File: src/rtl/mem_arb_pkg.sv
`default_nettype none
// ============================================================================
// Module   : mem_arb_pkg
// Purpose  : Shared definitions for the core memory arbiter.
//            - memcontrol encodings as driven by the attached cores
//            - arbiter FSM state encoding
//            - small helper to classify a memcontrol code
// Ports    : none (package)
// Revision : 1.0 - initial release
// ============================================================================
package mem_arb_pkg;

  // Core memcontrol encoding. These values must match the core's own encoding.
  localparam logic [1:0] MC_IDLE    = 2'b00;
  localparam logic [1:0] MC_READ    = 2'b01;
  localparam logic [1:0] MC_WRITE   = 2'b10;
  localparam logic [1:0] MC_ILLEGAL = 2'b11;

  // Arbiter FSM states. Values are fixed so waveforms read the same on
  // every tool.
  typedef enum logic [1:0] {
    IDLE   = 2'd0,
    ACCESS = 2'd1,
    WAIT   = 2'd2,
    DONE   = 2'd3
  } arb_state_t;

  // True for the two codes that request a RAM access.
  function automatic logic mc_is_access(input logic [1:0] mc);
    return (mc == MC_READ) || (mc == MC_WRITE);
  endfunction

endpackage
`default_nettype wire

File: src/rtl/rr_arbiter.sv
`default_nettype none
// ============================================================================
// Module   : rr_arbiter
// Purpose  : Combinational round-robin picker. Scans the request vector
//            starting at index ptr, ascending with wrap-around, and returns
//            the first requester found.
// Ports    :
//   req      in   N_CORES   request vector (one bit per core)
//   ptr      in   PTR_W     index where the search starts (< N_CORES)
//   gnt_idx  out  PTR_W     index of the selected requester
//   any      out  1         at least one request present
// Revision : 1.0 - initial release
// ============================================================================
module rr_arbiter
  import mem_arb_pkg::*;
#(
  parameter  int N_CORES = 4,
  localparam int PTR_W   = $clog2(N_CORES)
) (
  input  logic [N_CORES-1:0] req,
  input  logic [PTR_W-1:0]   ptr,
  output logic [PTR_W-1:0]   gnt_idx,
  output logic               any
);

  // One extra bit is enough to hold ptr + offset before the modulo, since
  // both are below N_CORES <= 2**PTR_W.
  always_comb begin
    logic [PTR_W:0] sum;
    logic [PTR_W:0] idx;
    logic           found;
    gnt_idx = '0;
    found   = 1'b0;
    sum     = '0;
    idx     = '0;
    for (int i = 0; i < N_CORES; i++) begin
      sum = {1'b0, ptr} + (PTR_W+1)'(i);
      idx = (sum >= (PTR_W+1)'(N_CORES)) ? sum - (PTR_W+1)'(N_CORES) : sum;
      if (!found && req[idx]) begin
        found   = 1'b1;
        gnt_idx = idx[PTR_W-1:0];
      end
    end
    any = found;
  end

endmodule
`default_nettype wire

File: src/rtl/core_mem_arbiter.sv
`default_nettype none
// ============================================================================
// Module   : core_mem_arbiter
// Purpose  : Shares one single-port synchronous data RAM between N_CORES
//            cores. Each core has a one-entry request slot; pending slots are
//            served round-robin, one access at a time, and completion is
//            signalled with a one-cycle ready pulse per core.
// Ports    :
//   Clock            in   1               rising-edge clock
//   Reset            in   1               synchronous, active-high
//   core_memcontrol  in   2*N_CORES       per core: 00 idle 01 read 10 write 11 illegal
//   core_addr        in   ADDR_W*N_CORES  per-core address
//   core_wdata       in   DATA_W*N_CORES  per-core write data
//   core_rdata       out  DATA_W*N_CORES  per-core read data, held until next read
//   core_ready       out  N_CORES         1-cycle pulse: access for core k done
//   core_busy        out  N_CORES         core k has a captured, uncompleted request
//   mem_en           out  1               RAM access strobe
//   mem_we           out  1               1 = write, 0 = read
//   mem_addr         out  ADDR_W          RAM address (0 outside an access)
//   mem_wdata        out  DATA_W          RAM write data (0 outside an access)
//   mem_rdata        in   DATA_W          RAM read data, RD_LAT cycles after mem_en
//   err_illegal      out  1               sticky: a core presented code 11
// Revision : 1.0 - initial release
// ============================================================================
module core_mem_arbiter
  import mem_arb_pkg::*;
#(
  parameter int N_CORES = 4,
  parameter int ADDR_W  = 16,
  parameter int DATA_W  = 16,
  parameter int RD_LAT  = 1
) (
  input  logic                      Clock,
  input  logic                      Reset,
  input  logic [2*N_CORES-1:0]      core_memcontrol,
  input  logic [ADDR_W*N_CORES-1:0] core_addr,
  input  logic [DATA_W*N_CORES-1:0] core_wdata,
  output logic [DATA_W*N_CORES-1:0] core_rdata,
  output logic [N_CORES-1:0]        core_ready,
  output logic [N_CORES-1:0]        core_busy,
  output logic                      mem_en,
  output logic                      mem_we,
  output logic [ADDR_W-1:0]         mem_addr,
  output logic [DATA_W-1:0]         mem_wdata,
  input  logic [DATA_W-1:0]         mem_rdata,
  output logic                      err_illegal
);

  localparam int PTR_W  = $clog2(N_CORES);
  localparam int WAIT_W = $clog2(RD_LAT + 1);

  // --------------------------------------------------------------------------
  // State
  // --------------------------------------------------------------------------
  arb_state_t         state;
  logic [PTR_W-1:0]   grant;     // core being served, latched in IDLE
  logic [PTR_W-1:0]   rr_ptr;    // where the next round-robin search starts
  logic [WAIT_W-1:0]  wait_cnt;  // remaining WAIT cycles

  logic [N_CORES-1:0] slot_valid;
  logic [N_CORES-1:0] slot_we;
  logic [ADDR_W-1:0]  slot_addr  [N_CORES];
  logic [DATA_W-1:0]  slot_wdata [N_CORES];
  logic [N_CORES-1:0] armed;     // core has been idle since its last capture
  logic [DATA_W-1:0]  rdata_q    [N_CORES];

  // --------------------------------------------------------------------------
  // Per-core decode
  // --------------------------------------------------------------------------
  logic [1:0]         mc        [N_CORES];
  logic [ADDR_W-1:0]  req_addr  [N_CORES];
  logic [DATA_W-1:0]  req_wdata [N_CORES];
  logic [N_CORES-1:0] capture;
  logic [N_CORES-1:0] illegal;

  for (genvar k = 0; k < N_CORES; k++) begin : g_core
    assign mc[k]        = core_memcontrol[2*k +: 2];
    assign req_addr[k]  = core_addr[ADDR_W*k +: ADDR_W];
    assign req_wdata[k] = core_wdata[DATA_W*k +: DATA_W];

    // armed blocks a request that is still held after its ready pulse from
    // being captured a second time.
    assign capture[k] = mc_is_access(mc[k]) && !slot_valid[k] && armed[k];
    assign illegal[k] = (mc[k] == MC_ILLEGAL);

    assign core_rdata[DATA_W*k +: DATA_W] = rdata_q[k];
    assign core_ready[k] = (state == DONE) && (grant == PTR_W'(k));
  end

  assign core_busy = slot_valid;

  // --------------------------------------------------------------------------
  // Round-robin selection among the pending slots
  // --------------------------------------------------------------------------
  logic [PTR_W-1:0] arb_idx;
  logic             arb_any;

  rr_arbiter #(
    .N_CORES (N_CORES)
  ) u_rr_arbiter (
    .req     (slot_valid),
    .ptr     (rr_ptr),
    .gnt_idx (arb_idx),
    .any     (arb_any)
  );

  // --------------------------------------------------------------------------
  // Request slots, armed bits and the sticky illegal-code flag.
  // A slot is cleared on the same edge as its ready pulse ends; it cannot be
  // captured on that edge because armed is still 0 while the slot is valid.
  // --------------------------------------------------------------------------
  always_ff @(posedge Clock) begin
    if (Reset) begin
      slot_valid  <= '0;
      slot_we     <= '0;
      armed       <= '1;
      err_illegal <= 1'b0;
      for (int k = 0; k < N_CORES; k++) begin
        slot_addr[k]  <= '0;
        slot_wdata[k] <= '0;
      end
    end else begin
      err_illegal <= err_illegal | (|illegal);
      for (int k = 0; k < N_CORES; k++) begin
        if (mc[k] == MC_IDLE) begin
          armed[k] <= 1'b1;
        end else if (capture[k]) begin
          armed[k] <= 1'b0;
        end

        if (core_ready[k]) begin
          slot_valid[k] <= 1'b0;
        end else if (capture[k]) begin
          slot_valid[k] <= 1'b1;
          slot_we[k]    <= (mc[k] == MC_WRITE);
          slot_addr[k]  <= req_addr[k];
          slot_wdata[k] <= req_wdata[k];
        end
      end
    end
  end

  // --------------------------------------------------------------------------
  // Access sequencer: IDLE -> ACCESS -> (WAIT x RD_LAT for reads) -> DONE
  // --------------------------------------------------------------------------
  logic [PTR_W-1:0] next_ptr;
  assign next_ptr = (grant == PTR_W'(N_CORES - 1)) ? '0 : grant + PTR_W'(1);

  always_ff @(posedge Clock) begin
    if (Reset) begin
      state    <= IDLE;
      grant    <= '0;
      rr_ptr   <= '0;
      wait_cnt <= '0;
      for (int k = 0; k < N_CORES; k++) begin
        rdata_q[k] <= '0;
      end
    end else begin
      case (state)
        IDLE: begin
          if (arb_any) begin
            grant <= arb_idx;
            state <= ACCESS;
          end
        end
        ACCESS: begin
          if (slot_we[grant]) begin
            state <= DONE;
          end else begin
            wait_cnt <= WAIT_W'(RD_LAT);
            state    <= WAIT;
          end
        end
        WAIT: begin
          // RAM data is valid in the last WAIT cycle; capture it on its edge.
          if (wait_cnt == WAIT_W'(1)) begin
            rdata_q[grant] <= mem_rdata;
            state          <= DONE;
          end else begin
            wait_cnt <= wait_cnt - WAIT_W'(1);
          end
        end
        DONE: begin
          rr_ptr <= next_ptr;
          state  <= IDLE;
        end
        default: state <= IDLE;
      endcase
    end
  end

  // --------------------------------------------------------------------------
  // RAM port: decoded from state and the latched grant only, so it is free of
  // any combinational path from the core inputs.
  // --------------------------------------------------------------------------
  always_comb begin
    mem_en    = (state == ACCESS);
    mem_we    = 1'b0;
    mem_addr  = '0;
    mem_wdata = '0;
    if (state == ACCESS) begin
      mem_we    = slot_we[grant];
      mem_addr  = slot_addr[grant];
      mem_wdata = slot_wdata[grant];
    end
  end

endmodule
`default_nettype wire

File: config.mk
export PLATFORM = ihp-sg13g2
export DESIGN_NAME = core_mem_arbiter
export DESIGN_NICKNAME = d
export VERILOG_FILES = /design/src/rtl/mem_arb_pkg.sv /design/src/rtl/rr_arbiter.sv /design/src/rtl/core_mem_arbiter.sv
export SDC_FILE = /design/constraint.sdc
export NUM_CORES = 1
export LEC_CHECK = 0
export BUFFER_PORTS_ARGS = -buffer_cell sg13g2_buf_4
export CELL_PAD_IN_SITES_DETAIL_PLACEMENT = 1
export CELL_PAD_IN_SITES_GLOBAL_PLACEMENT = 2
export CORE_MARGIN = 24
export CORE_UTILIZATION = 37
export DETAILED_ROUTE_END_ITERATION = 7
export PLACE_DENSITY = 0.89
export SYNTH_ARGS = -nofsm -noshare
export SYNTH_HDL_FRONTEND = slang
export SYNTH_SLANG_ARGS = --single-unit
File: constraint.sdc
create_clock -name Clock -period 1.56 [get_ports Clock]
set_clock_uncertainty 0.2 [all_clocks]
set_input_delay 0.234 -clock Clock [delete_from_list [all_inputs] [get_ports Clock]]
set_output_delay 0.234 -clock Clock [all_outputs]
set_load 0.03 [all_outputs]
File: ihp-sg13g2_excerpts/config.mk
# From ihp-sg13g2/config.mk (excerpt)
# A value set with ?= is a default, which the design's own settings replace.
export DONT_USE_CELLS += \
sg13g2_lgcp_1 \
sg13g2_sighold \
sg13g2_slgcp_1 \
sg13g2_dfrbp_2
export IO_PLACER_V ?= Metal2
export IO_PLACER_H ?= Metal3
export CORE_MARGIN ?= 17.5
export PLACE_DENSITY ?= 0.65
export MIN_ROUTING_LAYER    ?= Metal2
export MAX_ROUTING_LAYER    ?= Metal5
File: ihp-sg13g2_excerpts/tech.lef
# From ihp-sg13g2/lef/sg13g2_tech.lef (excerpt)
LAYER Metal1
  TYPE ROUTING ;
  DIRECTION HORIZONTAL ;
  PITCH 0.42 ;
  WIDTH 0.16 ;
END Metal1
LAYER Metal2
  TYPE ROUTING ;
  DIRECTION VERTICAL ;
  PITCH 0.48 ;
  WIDTH 0.20 ;
END Metal2
LAYER Metal3
  TYPE ROUTING ;
  DIRECTION HORIZONTAL ;
  PITCH 0.42 ;
  WIDTH 0.20 ;
END Metal3
LAYER Metal4
  TYPE ROUTING ;
  DIRECTION VERTICAL ;
  PITCH 0.48 ;
  WIDTH 0.20 ;
END Metal4
LAYER Metal5
  TYPE ROUTING ;
  DIRECTION HORIZONTAL ;
  PITCH 0.42 ;
  WIDTH 0.20 ;
END Metal5
# From ihp-sg13g2/lef/sg13g2_stdcell.lef (excerpt)
SITE CoreSite
  CLASS CORE ;
  SIZE 0.48 BY 3.78 ;
END CoreSite
File: ihp-sg13g2_excerpts/setRC.tcl
# From ihp-sg13g2/setRC.tcl (excerpt)
# Resistance in kohm and capacitance in pF, per um of wire. Final timing uses extracted values instead.
set_layer_rc -layer Metal2 -resistance 2.53519E-03 -capacitance 1.69121E-04
set_layer_rc -layer Metal3 -resistance 1.54329E-03 -capacitance 1.82832E-04
set_layer_rc -layer Metal4 -resistance 6.31424E-04 -capacitance 1.66454E-04
set_layer_rc -layer Metal5 -resistance 6.84051E-04 -capacitance 8.57431E-05
set_wire_rc -signal -resistance 2.07259E-03 -capacitance 1.73072E-04
set_wire_rc -clock -resistance 2.48603E-03 -capacitance 1.44812E-04
File: ihp-sg13g2_excerpts/cells.lib
/* An excerpt, not the whole library; the values are those that the flow read. Cells: for some kinds
   of gate, the type with the most instances after synthesis of run 1. It also covers part of the
   worst setup path after layout of run 1. Delay tables are given for some arcs of that path. The
   other tables are samples, cut to their first index points. Everything else is left out. */
/* ihp-sg13g2/lib/sg13g2_stdcell_typ_1p20V_25C.lib */
library (sg13g2_stdcell_typ_1p20V_25C) {
  delay_model : table_lookup;
  capacitive_load_unit (1,pf);
  leakage_power_unit : "1pW";
  time_unit : "1ns";
  voltage_unit : "1V";
  nom_temperature : 25;
  nom_voltage : 1.2;
  operating_conditions (sg13g2_stdcell_typ_1p20V_25C) {
    process : 1;
    temperature : 25;
    voltage : 1.2;
  }
  lu_table_template (TIMING_DELAY_7x7ds1) {
    variable_1 : input_net_transition;
    variable_2 : total_output_net_capacitance;
  }
  power_lut_template (passive_POWER_7x1ds1) {
    variable_1 : input_transition_time;
  }
  cell (sg13g2_and2_2) {
    area : 10.8864;
    pin (X) {
      direction : "output";
      function : "(A*B)";
      timing () {
        related_pin : "A";
        timing_sense : positive_unate;
        timing_type : combinational;
        cell_fall (TIMING_DELAY_7x7ds1) {
          index_1 ("0.0186, 0.0966, 0.174, 0.3294, 0.6408, 1.263, 2.5074");
          index_2 ("0.001, 0.0468, 0.078, 0.1296, 0.216, 0.36, 0.6");
          values ( \
            "0.0697202, 0.133796, 0.169138, 0.226703, 0.322643, 0.482358, 0.748029", \
            "0.107872, 0.173003, 0.208541, 0.266091, 0.36202, 0.521536, 0.787212", \
            "0.134047, 0.201221, 0.236696, 0.294344, 0.390263, 0.549864, 0.815429", \
            "0.172151, 0.244054, 0.279942, 0.337329, 0.433132, 0.592437, 0.85808", \
            "0.225193, 0.306963, 0.342876, 0.400576, 0.49614, 0.654882, 0.919966", \
            "0.291678, 0.388663, 0.427727, 0.486373, 0.580926, 0.737878, 1.00277", \
            "0.375154, 0.493895, 0.537541, 0.598657, 0.694231, 0.852727, 1.11755" \
          );
        }
      }
    }
    pin (A) {
      direction : "input";
      capacitance : 0.00253864;
    }
    pin (B) {
      direction : "input";
      capacitance : 0.00255322;
    }
  }
  cell (sg13g2_buf_16) {
    area : 45.36;
    pin (X) {
      direction : "output";
      function : "A";
      timing () {
        related_pin : "A";
        timing_sense : positive_unate;
        timing_type : combinational;
        cell_rise (TIMING_DELAY_7x7ds1) {
          index_1 ("0.0186, 0.0966, 0.174, 0.3294, 0.6408, 1.263, 2.5074");
          index_2 ("0.001, 0.3744, 0.624, 1.0368, 1.728, 2.88, 4.8");
          values ( \
            "0.0559696, 0.129942, 0.174003, 0.246122, 0.366899, 0.567565, 0.901839", \
            "0.09361, 0.168776, 0.212744, 0.284899, 0.405533, 0.606663, 0.940961", \
            "0.118026, 0.195208, 0.238981, 0.311206, 0.431669, 0.632459, 0.966917", \
            "0.153532, 0.234971, 0.278392, 0.350112, 0.470125, 0.670778, 1.00496", \
            "0.20233, 0.294003, 0.336776, 0.408536, 0.527923, 0.72739, 1.06152", \
            "0.267844, 0.375442, 0.419163, 0.490642, 0.60992, 0.808407, 1.14129", \
            "0.357741, 0.487835, 0.534002, 0.609052, 0.728364, 0.926306, 1.25873" \
          );
        }
      }
    }
    pin (A) {
      direction : "input";
      capacitance : 0.0170499;
    }
  }
  cell (sg13g2_dfrbpq_1) {
    area : 48.9888;
    cell_leakage_power : 510.516;
    pin (Q) {
      direction : "output";
      function : "IQ";
    }
    pin (CLK) {
      direction : "input";
      capacitance : 0.00276968;
      internal_power () {
        rise_power (passive_POWER_7x1ds1) {
          index_1 ("0.0186, 0.0966");
          values ( \
            "0.0110468, 0.0106605" \
          );
        }
      }
    }
    pin (D) {
      direction : "input";
      capacitance : 0.00141962;
    }
    pin (RESET_B) {
      direction : "input";
      capacitance : 0.00508666;
    }
    ff (IQ,IQN) {
      clear : "RESET_B'";
      clocked_on : "CLK";
      next_state : "D";
    }
  }
  cell (sg13g2_dfrbpq_2) {
    area : 50.8032;
    pin (Q) {
      direction : "output";
      function : "IQ";
      timing () {
        related_pin : "CLK";
        timing_sense : non_unate;
        timing_type : rising_edge;
        cell_rise (TIMING_DELAY_7x7ds1) {
          index_1 ("0.0186, 0.0966, 0.174, 0.3294, 0.6408, 1.263, 2.5074");
          index_2 ("0.001, 0.0468, 0.078, 0.1296, 0.216, 0.36, 0.6");
          values ( \
            "0.167479, 0.239245, 0.282804, 0.354412, 0.474129, 0.673521, 1.006", \
            "0.205028, 0.276785, 0.320311, 0.392013, 0.511729, 0.711206, 1.04357", \
            "0.230715, 0.302456, 0.345941, 0.417511, 0.537241, 0.736556, 1.0695", \
            "0.269105, 0.340814, 0.384362, 0.455974, 0.575667, 0.774967, 1.10725", \
            "0.3243, 0.396061, 0.439583, 0.511148, 0.630938, 0.830225, 1.16242", \
            "0.400433, 0.47233, 0.515871, 0.587529, 0.707205, 0.906748, 1.23883", \
            "0.502744, 0.575123, 0.618683, 0.690349, 0.810033, 1.00941, 1.34157" \
          );
        }
      }
    }
    pin (CLK) {
      direction : "input";
      capacitance : 0.00277906;
    }
    pin (D) {
      direction : "input";
      capacitance : 0.00142328;
    }
    pin (RESET_B) {
      direction : "input";
      capacitance : 0.00513072;
    }
    ff (IQ,IQN) {
      clear : "RESET_B'";
      clocked_on : "CLK";
      next_state : "D";
    }
  }
  cell (sg13g2_nand2_1) {
    area : 7.2576;
    cell_leakage_power : 81.2456;
    pin (Y) {
      direction : "output";
      function : "!(A*B)";
    }
    pin (A) {
      direction : "input";
      capacitance : 0.00288593;
    }
    pin (B) {
      direction : "input";
      capacitance : 0.00297812;
    }
  }
  cell (sg13g2_nor2b_1) {
    area : 9.072;
    cell_leakage_power : 130.258;
    pin (Y) {
      direction : "output";
      function : "!(A+!B_N)";
    }
    pin (A) {
      direction : "input";
      capacitance : 0.00292348;
    }
    pin (B_N) {
      direction : "input";
      capacitance : 0.00226593;
    }
  }
}
After elaboration in Yosys (flattened, before gate mapping) --
Memory sizes are Yosys's and may differ from the RTL's. A register that Yosys moved wholly into a read port is not among the register bits. Cells that the tools add are included.
Operators by class: add/subtract/negate cells 9, $lt $le $gt $ge 9, eq/ne operators 21, mux-type cells 70, bitwise operators 13, reductions and logical operators 50
Operators by type and width (number):
- $mux 16 | 11
- $mux 1 | 36
- $eq 2x2->1 const B | 12
- $mux 2 | 12
- $reduce_or 16->1 | 1
- $reduce_or 2->1 | 8
- $logic_and 1x1->1 | 15
- $reduce_and 2->1 | 7
- $eq 2x1->1 const B | 6
- $logic_not 2->1 | 6
- $lt 3x3->1 const B | 4
- $mux 3 | 4
- $bmux 1 s2 | 5
- $ge 3x3->1 const B | 3
- $or 1x1->1 | 9
- $sub 3x3->3 const B | 3
- $pmux 2 s4 | 1
- $logic_not 1->1 | 7
- $add 2x2->3 const B | 2
- $ne 2x2->1 const B | 3
- $logic_or 1x1->1 | 4
- $not 1->1 | 4
- $reduce_or 4->1 | 1
- $add 2x1->3 const B | 1
- 7 further kinds | 7
Word-level totals: register bits after elaboration 20, memory bits (writable) 192, input bits 154, logic and storage cells 192, memories kept 3
Memories:
- rdata_q | words 4, width 16, rd ports 4, clocked after Yosys merged registers in 0, wr ports 4, RTL line core_mem_arbiter.sv:65 | logic [DATA_W-1:0] rdata_q [N_CORES];
- slot_addr | words 4, width 16, rd ports 1, clocked after Yosys merged registers in 1, wr ports 4, RTL line core_mem_arbiter.sv:62 | logic [ADDR_W-1:0] slot_addr [N_CORES];
- slot_wdata | words 4, width 16, rd ports 1, clocked after Yosys merged registers in 1, wr ports 4, RTL line core_mem_arbiter.sv:63 | logic [DATA_W-1:0] slot_wdata [N_CORES];

Depth between registers and ports, before layout --
Gate-level depths: netlist of run 1.
depth in word-level cells 17, gate-level depth with buffers 8, gate-level depth less buffers 4

Cells and area by module --
A second synthesis of run 1 with hierarchy kept.
Unflattened totals: cells, all modules 1028, area total of the unflattened synthesis 21286.5 µm²
Modules (own cells, without submodules):
- core_mem_arbiter | times used 1, cells each 1014, area each 21150.4 µm², seq. area each 10483.6 µm²
- rr_arbiter | times used 1, cells each 14, area each 136.1 µm², seq. area each 0.0 µm²

Worst setup path before layout of run 1 --
No wires, ideal clock.
kind reg-to-reg, from reg state[0], to reg slot_we[0], arrival time 1056 ps, data required time 1238 ps, path slack 182 ps, cell stages (with the launch flop) 9, buffers on the path 4, clock period less this slack 1378 ps, cell sequence dfrbpq_1 -> buf_8 -> and2_1 -> buf_4 -> and2_1 -> nor3_1 -> buf_4 -> buf_8 -> mux2_1
On the way: cells in the longest elaborated chain, start to end 4
Ends and longest elaborated chain:
- start: declaration | RTL line core_mem_arbiter.sv:55 | arb_state_t state;
- start signal: assignment | RTL line core_mem_arbiter.sv:151 | state <= IDLE;
- start signal: assignment | RTL line core_mem_arbiter.sv:163 | state <= ACCESS;
- start signal: assignment | RTL line core_mem_arbiter.sv:168 | state <= DONE;
- $eq 2x2->1 | RTL line core_mem_arbiter.sv:87 | assign core_ready[k] = (state == DONE) && (grant == PTR_W'(k));
- $logic_and 1x1->1 | RTL line core_mem_arbiter.sv:87
- named net core_ready[0] | RTL line core_mem_arbiter.sv:39 | output logic [N_CORES-1:0] core_ready,
- $not 1->1 (no line)
- $reduce_and 2->1 (no line)
- end signal: indexed assignment | RTL line core_mem_arbiter.sv:135 | slot_we[k] <= (mc[k] == MC_WRITE);
- end: declaration | RTL line core_mem_arbiter.sv:61 | logic [N_CORES-1:0] slot_we;
The timed path passes the listed nets, and every way through them passes these cells. A chain may end at the register's enable or synchronous reset.

Cells and area after synthesis of run 1, for the excerpt's cell types --
Instances and area:
- dfrbpq_1 | number 214, area of all instances 10483.6 µm²
- nor2b_1 | number 201, area of all instances 1823.5 µm²
- nand2_1 | number 171, area of all instances 1241.0 µm²
- other types (26) | number 458, area of all instances 6395.7 µm²
- total | number 1044, area of all instances 19943.8 µm²

Worst setup path after layout of run 1, arc by arc --
With extracted wires. A load is pins plus wire; the timer also models wire resistance, so a delay can differ from the table's value at that load.
Launch: kind reg-to-output, clock arrival at the launching flip-flop 0.2994 ns
Arcs:
- dfrbpq_2 | timing arc CLK -> Q, edge in and out rise -> rise, input wire delay 0.0000 ns, input transition 0.0270 ns, fanout 1, load 0.0202 pF, cell delay 0.2014 ns
- buf_16 | timing arc A -> X, edge in and out rise -> rise, input wire delay 0.0003 ns, input transition 0.0532 ns, fanout 6, load 0.1112 pF, cell delay 0.0928 ns
- buf_16 | timing arc A -> X, edge in and out rise -> rise, input wire delay 0.0016 ns, input transition 0.0412 ns, fanout 7, load 0.0932 pF, cell delay 0.0839 ns
- mux4_1 | timing arc S0 -> X, edge in and out rise -> fall, input wire delay 0.0014 ns, input transition 0.0365 ns, fanout 1, load 0.0122 pF, cell delay 0.2444 ns
- and2_2 | timing arc A -> X, edge in and out fall -> fall, input wire delay 0.0002 ns, input transition 0.0659 ns, fanout 1, load 0.0123 pF, cell delay 0.1087 ns
- buf_8 | timing arc A -> X, edge in and out fall -> fall, input wire delay 0.0002 ns, input transition 0.0340 ns, fanout 1, load 0.0376 pF, cell delay 0.0830 ns
End of the path: arrival time 1.1183 ns, data required time 1.1260 ns, path slack 0.0077 ns

==> metrics.md, run 1 <==
| Metric | Value |
|---|---|
| Outcome | finished, final reports clean |
| # Taps | 0 |
| Initial antenna violation count | 0 |
| Wirelength per Cell | 32.0 um |
| Net count, final | about 1900 |
| Largest net degree at the start of global routing | 9 |
| Synth Warn # | 1 |
| Worst-skew pair later-pin latency | 0.30 ns |
| Clock slew seen by the registers of the worst setup and hold paths | around 0.03 ns |
| # diodes | 0 |
| # H-tree levels | 2 |
| Detailed Routing Iterations Pass 1 | 4 |
| Yosys top cell area share | between 50% and 60% |
| Tmin final | 1.55 ns |
| Maximum clock path buffer count | 3 |
| Critical Path Start Type | flop |
| Synth cell types | 29 |
| Vias in the first global route | 10400 |
| Die width | 280 um |
| Synth area leader | dfrbpq_1 |
| Req. time, crit path | roughly 1.1 ns |
| MaxCap Viol Count | 0 |
| Register bit total from synthesis | 214 |
| Endpoint type of the worst setup path | output pin |
| Initial DRC count | 391 |
| Detailed placement HPWL | 42000 um |
| Total gr overflow | 0 |
| Leak | 1.50 uW |
| Area contributors post-synth | dfrbpq_1 53%, nor2b_1 9.1%, mux2_1 9.0% |
| Share of cells above drive strength 1 | between 20% and 30% |
| Core area | approximately 53000 um2 |
| Total area of sequential cells | around 10000 um2 |
| WP data arrival | 1.12 ns |
| Power density over the cells | 502 nW/um2 |
| Mapped Avg Cell Area | 19.1 um2 |
| Commonest cells in the netlist | 214 x dfrbpq_1, 201 x nor2b_1, 171 x nand2_1 |
| Period utilization | 99.5% |
| Hold WS | 0.0135 ns |
| Clk sink count | 214 |
| Reg2Reg Depth | 8 |
| Vias/cell | 5.26 |
| Prevailing post-synth register cell | dfrbpq_1 |
| I/O Buffers | 260 |
| Root Driver | buf_8 |
| DRC violations left | 0 |
| GPL Wtd Cong | between 0.5 and 0.6 |
| Dpl cells | 1567 |
| Final core occ | 57.5% |
| RSZ-0062 raised after global routing | true |
| Count leader, synth | dfrbpq_1 |
| Die height | 280 um |
| Slew Limit Headroom | between 90% and 100% |
| Worst hold-check path type | in -> reg |
| DRT antenna net count | 0 |
| Global Route Usage Sum | 9.21% |
| Routed via count | about 9300 |
| Routed wire length | 56600 um |
| Post-synthesis sequential area ratio | 52.6% |
| Peak supply drop | 0.00867 V |
| Final Non-Filler Cells | 1767 |
| Filler Cell Count | approximately 3300 |
| Slew @ Worst Pin | 0.220 ns |
| I/O pins | 261 |
| Syn Std Cell Area | 19900 um2 |
| # setup viols final | 0 |
| Die Area | 78500 um2 |
| Max-fanout violation count | 0 |
| Max Slew Vio Count | 0 |
| Critical path type | reg -> out |
| Area grow syn2layout | 51.7% |
| Final Hold Fails | 0 |
| Total CTS buffers | 32 |
| Area of the multi-input gates | between 8000 and 9000 um2 |
| F_max | 644 MHz |
| First-pass GRT wire length | between 80000 and 90000 um |
| Crit-path max FO | 7 |
| Cell count after synthesis | ~1000 |
| Hold depth | 3 |
| Initial Util | 37.9% |
| TritonCTS clock tree | built |
| Rows | 60 |
state kept, by name (all words and copies together) (netlist names), named ones only:
register and flops:
rdata_q 64, slot_addr 64, slot_wdata 64, armed 4, wait_cnt 1, slot_we 4
rr_ptr 2, core_busy 4, err_illegal 1, state 2, grant 2
routing by layer:
metal / global-route usage, % / up-vias / wire length (um)
Metal1: - / 4922 / -
Metal2: 24.0 / 4262 / 32600
Metal3: 13.7 / 107 / 23000
Metal4: 0.176 / 0 / 1050
Metal5: 0 / - / 0
report_power, final:
part,total (uW),internal (uW),switching [uW]
Combinational,2670,1630,1030
Sequential,8070,7910,164
Clock,4450,2830,1620
cell families (layout without fill, tap and decap cells):
group / count (synthesis) / after routing / share of synthesized area [%]
and+or+nand+nor: 471 / 471 / 20.4
DFF: 214 / 214 / 52.6
muxes: 132 / 132 / 15.3
AOI/OAI and AO/OA: 126 / 126 / 5.99
buffers and inverters: 96 / 606 / 5.42
xor gates and xnor gates: 4 / 4 / 0.291
other: 1 / 214 / 0.0364
cell usage in the layout (no fill, tap or decap), types with 41 or more instances in the layout:
cell type / synthesis / layout
nand2_1: 171 / 171
dfrbpq_1: 214 / 211
buf_1: 44 / 83
o21ai_1: 41 / 41
a21oi_1: 72 / 72
mux2_1: 99 / 99
buf_8: 18 / 51
nor2b_1: 201 / 198
tiehi: 1 / 214
dlygate4sd3_1: 0 / 150
buf_4: 12 / 244
final timing paths:
| path | start | end | slack, ns |
|---|---|---|---|
| setup / recovery | flop | mem_addr[1] | 0.008 |
| hold / removal | core_addr[15] | slot_addr[0][15]$_SDFFCE_PN0P_ | 0.01 |
| setup reg to reg | state[0]$_SDFFE_PP0P_ | rdata_q[3][1]$_DFFE_PP_ | 0.06 |
| hold reg to reg | slot_addr[3][4]$_SDFFCE_PN0P_ | slot_addr[3][4]$_SDFFCE_PN0P_ | 0.10 |
cell type report:
class / instances / area share, %
inverter: 10 / 0.180
sequential: 214 / 34.7
timing repair buffer: 562 / 27.5
clock buffer: 33 / 4.59
clock inverter: 1 / 0.0240
multi-input combinational: 733 / 27.9
tie: 214 / 5.13
critical path, cell delays in order (launching register included):
cell      delay [ns]
dfrbpq_2        0.20
buf_16          0.09
buf_16          0.08
mux4_1          0.24
and2_2          0.11
buf_8           0.08
stage by stage:
step | power (uW) | TNS, ns | cell area [um2] | setup slack (ns)
detailed placement | 10200 | -0.812 | 25600 | -0.0669
CTS | 15100 | -0.0358 | 29900 | -0.0101
global placement | 10200 | -0.960 | 25600 | -0.0736
finish | 15200 | 0 | 30200 | 0.00770
floorplan | 9490 | 0 | 21500 | 0.182
global route | 15600 | -1.15 | 30200 | -0.0645
repair_timing:
action	CTS	global route
hold endpoints to repair	195	1
hold buffers	149	1
setup buffers	5	11
gates resized for setup	59	33
endpoints found under the setup margin	44	92
pin swaps	8	13
No activity file was read; power rests on OpenSTA's default activity.
==> inputs of run 2 (changes only) <==
--- a/config.mk
+++ b/config.mk
@@ -5,13 +5,14 @@
 export SDC_FILE = /design/constraint.sdc
 export NUM_CORES = 1
 export LEC_CHECK = 0
+export ABC_AREA = 1
 export BUFFER_PORTS_ARGS = -buffer_cell sg13g2_buf_4
 export CELL_PAD_IN_SITES_DETAIL_PLACEMENT = 1
 export CELL_PAD_IN_SITES_GLOBAL_PLACEMENT = 2
 export CORE_MARGIN = 24
-export CORE_UTILIZATION = 37
+export CORE_UTILIZATION = 35
 export DETAILED_ROUTE_END_ITERATION = 7
-export PLACE_DENSITY = 0.89
+export PLACE_DENSITY = 0.9
 export SYNTH_ARGS = -nofsm -noshare
 export SYNTH_HDL_FRONTEND = slang
 export SYNTH_SLANG_ARGS = --single-unit
==> run 2 against run 1 <==
The flow now finishes with violations (setup timing). Cell area fell by 2.2%. Maximum frequency is 5.4% lower. Wire length up 3.5%. Highest routed layer unchanged.
==> metrics.md, run 2 <==
| Metric | Value |
|---|---|
| Final Non-Filler Cells | 1903 (was 1767) |
| Initial DRC count | 502 (was 391) |
| Period utilization | 105% (was 99.5%) |
| Total area of sequential cells | 10500 um2 (about the same) |
| DRT antenna net count | 0 (unchanged) |
| Power density over the cells | 574 nW/um2 (was 502 nW/um2) |
| Largest registers | rdata_q x64, slot_addr x64, slot_wdata x64 (unchanged) |
| Post-synthesis sequential area ratio | 56.7% (was 52.6%) |
| Final core occ | 56.9% (was 57.5%) |
| I/O pins | 261 (unchanged) |
| Sum Neg Setup Slack | -0.850 ns (was 0 ns) |
| Vias in the first global route | 10800 (was 10400) |
| Outcome | finished with violations (was finished, final reports clean) |
| Initial antenna violation count | 2 (was 0) |
| # Taps | 0 (unchanged) |
| GPL Wtd Cong | 0.594 (was 0.541) |
| Max-fanout violation count | 0 (unchanged) |
| Routed via count | 9953 (was 9291) |
| TritonCTS clock tree | built (unchanged) |
| Main combinational cell family by area after synthesis | compound AO/OA/AOI/OAI gates (was simple AND/OR/NAND/NOR gates) |
| Tmin final | 1.64 ns (was 1.55 ns) |
| Peak supply drop | 0.0103 V (was 0.00867 V) |
| Synth area leader | dfrbpq_1 (unchanged) |
| Worst hold-check path type | in -> reg (unchanged) |
| Rows | 60 (unchanged) |
| Detailed placement HPWL | 42600 um (was 42000 um) |
| Slew Limit Headroom | 88.8% (was 91.2%) |
| Endpoint type of the worst setup path | output pin (unchanged) |
| Cell count after synthesis | 1161 (was 1044) |
| Critical Path Start Type | flop (unchanged) |
| Clock slew seen by the registers of the worst setup and hold paths | 0.03 ns (about the same) |
| Slew @ Worst Pin | 0.282 ns (was 0.220 ns) |
| Syn Std Cell Area | 18500 um2 (was 19900 um2) |
| Count leader, synth | o21ai_1 (was dfrbpq_1) |
| WP data arrival | 1.21 ns (was 1.12 ns) |
| Failing checks | setup timing |
| Prevailing post-synth register cell | dfrbpq_1 (unchanged) |
| I/O Buffers | 260 (unchanged) |
| Final Hold Fails | 0 (unchanged) |
| MaxCap Viol Count | 0 (unchanged) |
| Share of cells above drive strength 1 | 27.8% (was 23.8%) |
| Register bit total from synthesis | 214 (unchanged) |
| Die Area | 77200 um2 (was 78500 um2) |
| Synth Warn # | 1 (unchanged) |
| Maximum clock path buffer count | 3 (unchanged) |
| DRC violations left | 0 (unchanged) |
| Area of the multi-input gates | 6450 um2 (was 8440 um2) |
| Global Route Usage Sum | 9.71% (was 9.21%) |
| # H-tree levels | 2 (unchanged) |
| Routed wire length | 58600 um (was 56600 um) |
| Net count, final | 2055 (was 1921) |
| Dpl cells | 1685 (was 1567) |
| Mux cell area share after synthesis | 0% (was 15.3%) |
| Final worst slack | -0.0803 ns (was 0.00770 ns) |
| Die width | 278 um (was 280 um) |
| Wirelength per Cell | 30.8 um (was 32.0 um) |
| Most common cell after layout, fill and taps aside | o21ai_1 (was buf_4) |
| First-pass GRT wire length | 85100 um (was 81700 um) |
| Total CTS buffers | 32 (unchanged) |
| Detailed Routing Iterations Pass 1 | 4 (unchanged) |
| Largest net degree at the start of global routing | 9 (unchanged) |
| Most frequent cells in the layout | 265 x o21ai_1, 254 x buf_4, 214 x tiehi (was 244 x buf_4, 214 x tiehi, 211 x dfrbpq_1) |
| Compound-Gate Fraction of Synth Area | 18.7% (was 5.99%) |
| Leak | 1.47 uW (was 1.50 uW) |
| Max Slew Vio Count | 0 (unchanged) |
| Clk sink count | 214 (unchanged) |
| Commonest cells in the netlist | 265 x o21ai_1, 214 x dfrbpq_1, 211 x nand2_1 (was 214 x dfrbpq_1, 201 x nor2b_1, 171 x nand2_1) |
| Req. time, crit path | 1.13 ns (about the same) |
| F_max | 610 MHz (was 644 MHz) |
| Area contributors post-synth | dfrbpq_1 57%, o21ai_1 13%, nand2_1 8.3% (was dfrbpq_1 53%, nor2b_1 9.1%, mux2_1 9.0%) |
| Mapped Avg Cell Area | 15.9 um2 (was 19.1 um2) |
| Initial Util | 35.6% (was 37.9%) |
| Critical path type | reg -> out (unchanged) |
| Total gr overflow | 0 (unchanged) |
| Crit-path max FO | 8 (was 7) |
| Area grow syn2layout | 60.0% (was 51.7%) |
| Vias/cell | 5.23 (was 5.26) |
| # setup viols final | 27 (was 0) |
| Finished Cell Area | 29600 um2 (was 30200 um2) |
| Root Driver | buf_8 (unchanged) |
| Yosys top cell area share | 56.7% (was 52.6%) |
| Synth cell types | 27 (was 29) |
| XOR/XNOR share of the synthesized area | 0.157% (was 0.291%) |
| Filler Cell Count | 3401 (was 3265) |
| Total Power | 17000 uW (was 15200 uW) |
| Area after DPL | 24100 um2 (was 25600 um2) |
| Worst-skew pair later-pin latency | 0.31 ns (was 0.30 ns) |
| Simple-gate area share of the yosys netlist | 14.0% (was 20.4%) |
| Die height | 278 um (was 280 um) |
| Core area | 52000 um2 (was 52600 um2) |
| RSZ-0062 raised after global routing | true (unchanged) |
run 2: cell count changes in the layout (fill, tap and decap cells not counted), moves of 19 or more:
| cell | previous run | this run |
|---|---|---|
| nand2_1 | 171 | 202 |
| o21ai_1 | 41 | 265 |
| inv_1 | 10 | 166 |
| and2_1 | 21 | 0 |
| mux2_1 | 99 | 0 |
| a21oi_1 | 72 | 41 |
| nor2_2 | 0 | 19 |
| nor2b_1 | 198 | 1 |
| a21oi_2 | 0 | 66 |
| mux4_1 | 33 | 0 |
run 2: kinds of logic after synthesis:
family          after synthesis
compound gates              378
xor+xnor                      2
simple gates                316
buf+inv                     250
other cells                   1
flops                       214
run 2: timing repair:
item	4_1_cts	5_1_grt
setup buffers	6	26
cloned	0	0
setup endpoints to repair	64	120
gates resized for setup	157	59
hold buffers	152	0
pin swaps	29	29
endpoints found under the hold margin	194	0
run 2: layout make-up:
class                           count  area share (%)
Sequential cell                   214            35.5
Timing Repair Buffer              561            29.3
Multi-Input combinational cell    696            21.8
Tie cell                          214            5.25
Clock buffer                       33            4.69
Inverter                          182            3.48
Antenna cell                        2          0.0368
Clock inverter                      1          0.0245
run 2: power by group:
| part | switching (uW) | internal, uW | total (uW) |
|---|---|---|---|
| clock | 1640 | 2830 | 4470 |
| combinational | 2220 | 2100 | 4320 |
| sequential | 186 | 8010 | 8200 |
run 2: final timing paths:
check                                                     end                         from  cells past startpoint  slack (ns)
worst max-delay path                             mem_wdata[2]                         flop                      5       -0.08
worst min-delay path                  slot_we[3]$_SDFFE_PP0P_           core_memcontrol[6]                      4        0.02
worst max register to register  slot_addr[0][7]$_SDFFCE_PN0P_        state[0]$_SDFFE_PP0P_                      8        0.07
worst min register to register    rdata_q[2][7]$_SDFFCE_PN0P_  rdata_q[2][7]$_SDFFCE_PN0P_                      2        0.09
run 2: per-layer routing:
| layer | up-vias | wire [um] | track usage, % |
|---|---|---|---|
| Metal5 | - | 0 | 0 |
| Metal4 | 0 | 1040 | 0.128 |
| Metal3 | 141 | 23600 | 14.1 |
| Metal2 | 4646 | 33900 | 25.9 |
| Metal1 | 5166 | - | - |
run 2: worst max-delay path, stage by stage, from the launching register on:
cell	delay, ns
dfrbpq_2	0.20
buf_8	0.10
buf_4	0.10
o21ai_1	0.25
a21oi_2	0.14
buf_8	0.11
run 2: metrics by stage:
step | hold slack (ns) | setup WS [ns]
2_1_floorplan | 0.0767 | 0.0825
3_3_place_gp | 0.0812 | -0.0660
3_5_place_dp | 0.0848 | -0.0919
4_1_cts | 0.00971 | -0.0786
5_1_grt | 0.0184 | -0.162
6_report | 0.0211 | -0.0803
==> inputs of run 3 (changes only) <==
--- a/config.mk
+++ b/config.mk
@@ -11,6 +11,7 @@
 export CELL_PAD_IN_SITES_GLOBAL_PLACEMENT = 2
 export CORE_MARGIN = 24
 export CORE_UTILIZATION = 35
+export CTS_BUF_LIST = sg13g2_buf_16
 export DETAILED_ROUTE_END_ITERATION = 7
 export PLACE_DENSITY = 0.9
 export SYNTH_ARGS = -nofsm -noshare
==> run 3 against run 2 <==
The run still ends with setup timing unresolved. Flip-flop and latch count stayed put. Largest cell class unchanged. Critical endpoint is now mem_wdata[0]. Final cell count is 1.0% lower. Die area stayed put.
==> metrics.md, run 3 (synthesized netlist as in run 2, its figures left out) <==
| Metric | Value |
|---|---|
| Outcome | finished with violations (unchanged) |
| Failing checks | setup timing (unchanged) |
| Slew Limit Headroom | 90.3% (was 88.8%) |
| Total gr overflow | 0 (unchanged) |
| Endpoint type of the worst setup path | output pin (unchanged) |
| Detailed placement HPWL | 42600 um (unchanged) |
| Largest net degree at the start of global routing | 9 (unchanged) |
| Worst hold-check path type | in -> reg (unchanged) |
| Area of the multi-input gates | 6420 um2 (was 6450 um2) |
| Clock slew seen by the registers of the worst setup and hold paths | 0.03 ns (about the same) |
| WP data arrival | 1.14 ns (was 1.21 ns) |
| Share of cells above drive strength 1 | 27.7% (was 27.8%) |
| Root Driver | buf_16 (was buf_8) |
| Global Route Usage Sum | 9.68% (was 9.71%) |
| Crit-path max FO | 8 (unchanged) |
| Most frequent cells in the layout | 265 x o21ai_1, 259 x buf_4, 214 x tiehi (was 265 x o21ai_1, 254 x buf_4, 214 x tiehi) |
| Vias/cell | 5.23 (about the same) |
| # H-tree levels | 2 (unchanged) |
| Wirelength per Cell | 31.0 um (was 30.8 um) |
| Final Hold Fails | 0 (unchanged) |
| Period utilization | 101% (was 105%) |
| I/O pins | 261 (unchanged) |
| First-pass GRT wire length | 84500 um (was 85100 um) |
| Detailed Routing Iterations Pass 1 | 4 (unchanged) |
| Hold WS | 0.0253 ns (was 0.0211 ns) |
| DRT antenna net count | 0 (unchanged) |
| Vias in the first global route | 10800 (about the same) |
| Req. time, crit path | 1.13 ns (about the same) |
| F_max | 636 MHz (was 610 MHz) |
| # setup viols final | 1 (was 27) |
| Initial DRC count | 540 (was 502) |
| Clk sink count | 214 (unchanged) |
| GPL Wtd Cong | 0.594 (unchanged) |
| Total Power | 17200 uW (was 17000 uW) |
| Core area | 52000 um2 (unchanged) |
| TritonCTS clock tree | built (unchanged) |
| Maximum clock path buffer count | 3 (unchanged) |
| Tmin final | 1.57 ns (was 1.64 ns) |
| Largest registers | rdata_q x64, slot_addr x64, slot_wdata x64 (unchanged) |
| Critical path type | reg -> out (unchanged) |
| Total CTS buffers | 32 (unchanged) |
| Worst-skew pair later-pin latency | 0.25 ns (was 0.31 ns) |
| Final worst slack | -0.0129 ns (was -0.0803 ns) |
| Routed wire length | 58400 um (was 58600 um) |
| Die width | 278 um (unchanged) |
| RSZ-0062 raised after global routing | true (unchanged) |
| Die Area | 77200 um2 (unchanged) |
| Critical Path Start Type | flop (unchanged) |
| Slew @ Worst Pin | 0.244 ns (was 0.282 ns) |
| # Taps | 0 (unchanged) |
| Initial antenna violation count | 1 (was 2) |
| Max-fanout violation count | 0 (unchanged) |
| DRC violations left | 0 (unchanged) |
| Die height | 278 um (unchanged) |
| Max Slew Vio Count | 0 (unchanged) |
| Peak supply drop | 0.0200 V (was 0.0103 V) |
| I/O Buffers | 260 (unchanged) |
| Initial Util | 35.6% (unchanged) |
| Area grow syn2layout | 58.7% (was 60.0%) |
| Net count, final | 2037 (was 2055) |
| Routed via count | 9853 (was 9953) |
| Most common cell after layout, fill and taps aside | o21ai_1 (unchanged) |
| Power density over the cells | 586 nW/um2 (was 574 nW/um2) |
| Total area of sequential cells | 10500 um2 (unchanged) |
| Rows | 60 (unchanged) |
| Leak | 1.49 uW (was 1.47 uW) |
| Filler Cell Count | 3410 (was 3401) |
| MaxCap Viol Count | 0 (unchanged) |
## run 3: layout make-up
type	count	area share (%)
Sequential cell	214	35.7
Timing Repair Buffer	543	28.4
Multi-Input combinational cell	696	21.9
Tie cell	214	5.29
Clock buffer	33	5.10
Inverter	182	3.50
Clock inverter	1	0.0247
Antenna cell	1	0.0185
## run 3: stage by stage
step                area (um2)  setup slack (ns)  instances  util, %  TNS (ns)
CTS                      28700           -0.0379       1870     55.1    -0.392
global route             29400            -0.109       1884     56.4     -2.10
global placement         24100           -0.0660       1685     46.3    -0.727
finish                   29400           -0.0129       1884     56.4   -0.0129
floorplan                20000            0.0825       1374        -         0
detailed placement       24100           -0.0919       1685     46.3     -1.49
## run 3: layer usage
layer   track usage, %  wire (um)  vias to the layer above  share of wire (%)
Metal1               -          -                     5127                  -
Metal2            25.6      33700                     4568                 58
Metal3            14.2      23500                      156                 40
Metal4           0.173       1170                        2                2.0
Metal5               0         18                        -              0.031
## run 3: path summary, 6_finish.rpt
path | start | endpoint | slack [ns] | depth (start not counted)
setup / recovery | flop | mem_wdata[0] | -0.01 | 7
hold / removal | core_memcontrol[4] | slot_we[2]$_SDFFE_PP0P_ | 0.03 | 3
setup reg to reg | state[1]$_SDFFE_PP0P_ | slot_wdata[1][8]$_SDFFCE_PN0P_ | 0.08 | 9
hold reg to reg | rdata_q[2][7]$_SDFFCE_PN0P_ | rdata_q[2][7]$_SDFFCE_PN0P_ | 0.09 | 2
## run 3: worst max-delay path, stage by stage, from the launching register on
cell      delay [ns]
dfrbpq_2        0.20
inv_4           0.05
buf_16          0.09
buf_8           0.09
buf_2           0.08
o21ai_1         0.14
a21oi_1         0.12
buf_4           0.12
## run 3: repair_timing
item,in CTS,in global routing
pin swaps,16,34
gates resized for setup,115,78
setup buffers,6,13
hold buffers,145,0
setup endpoints to repair,62,130
hold endpoints to repair,178,0
## run 3: report_power, final
group          internal [uW]  total, uW  switching (uW)
Sequential              8020       8200             186
Clock                   3080       4770            1680
Combinational           2040       4220            2180
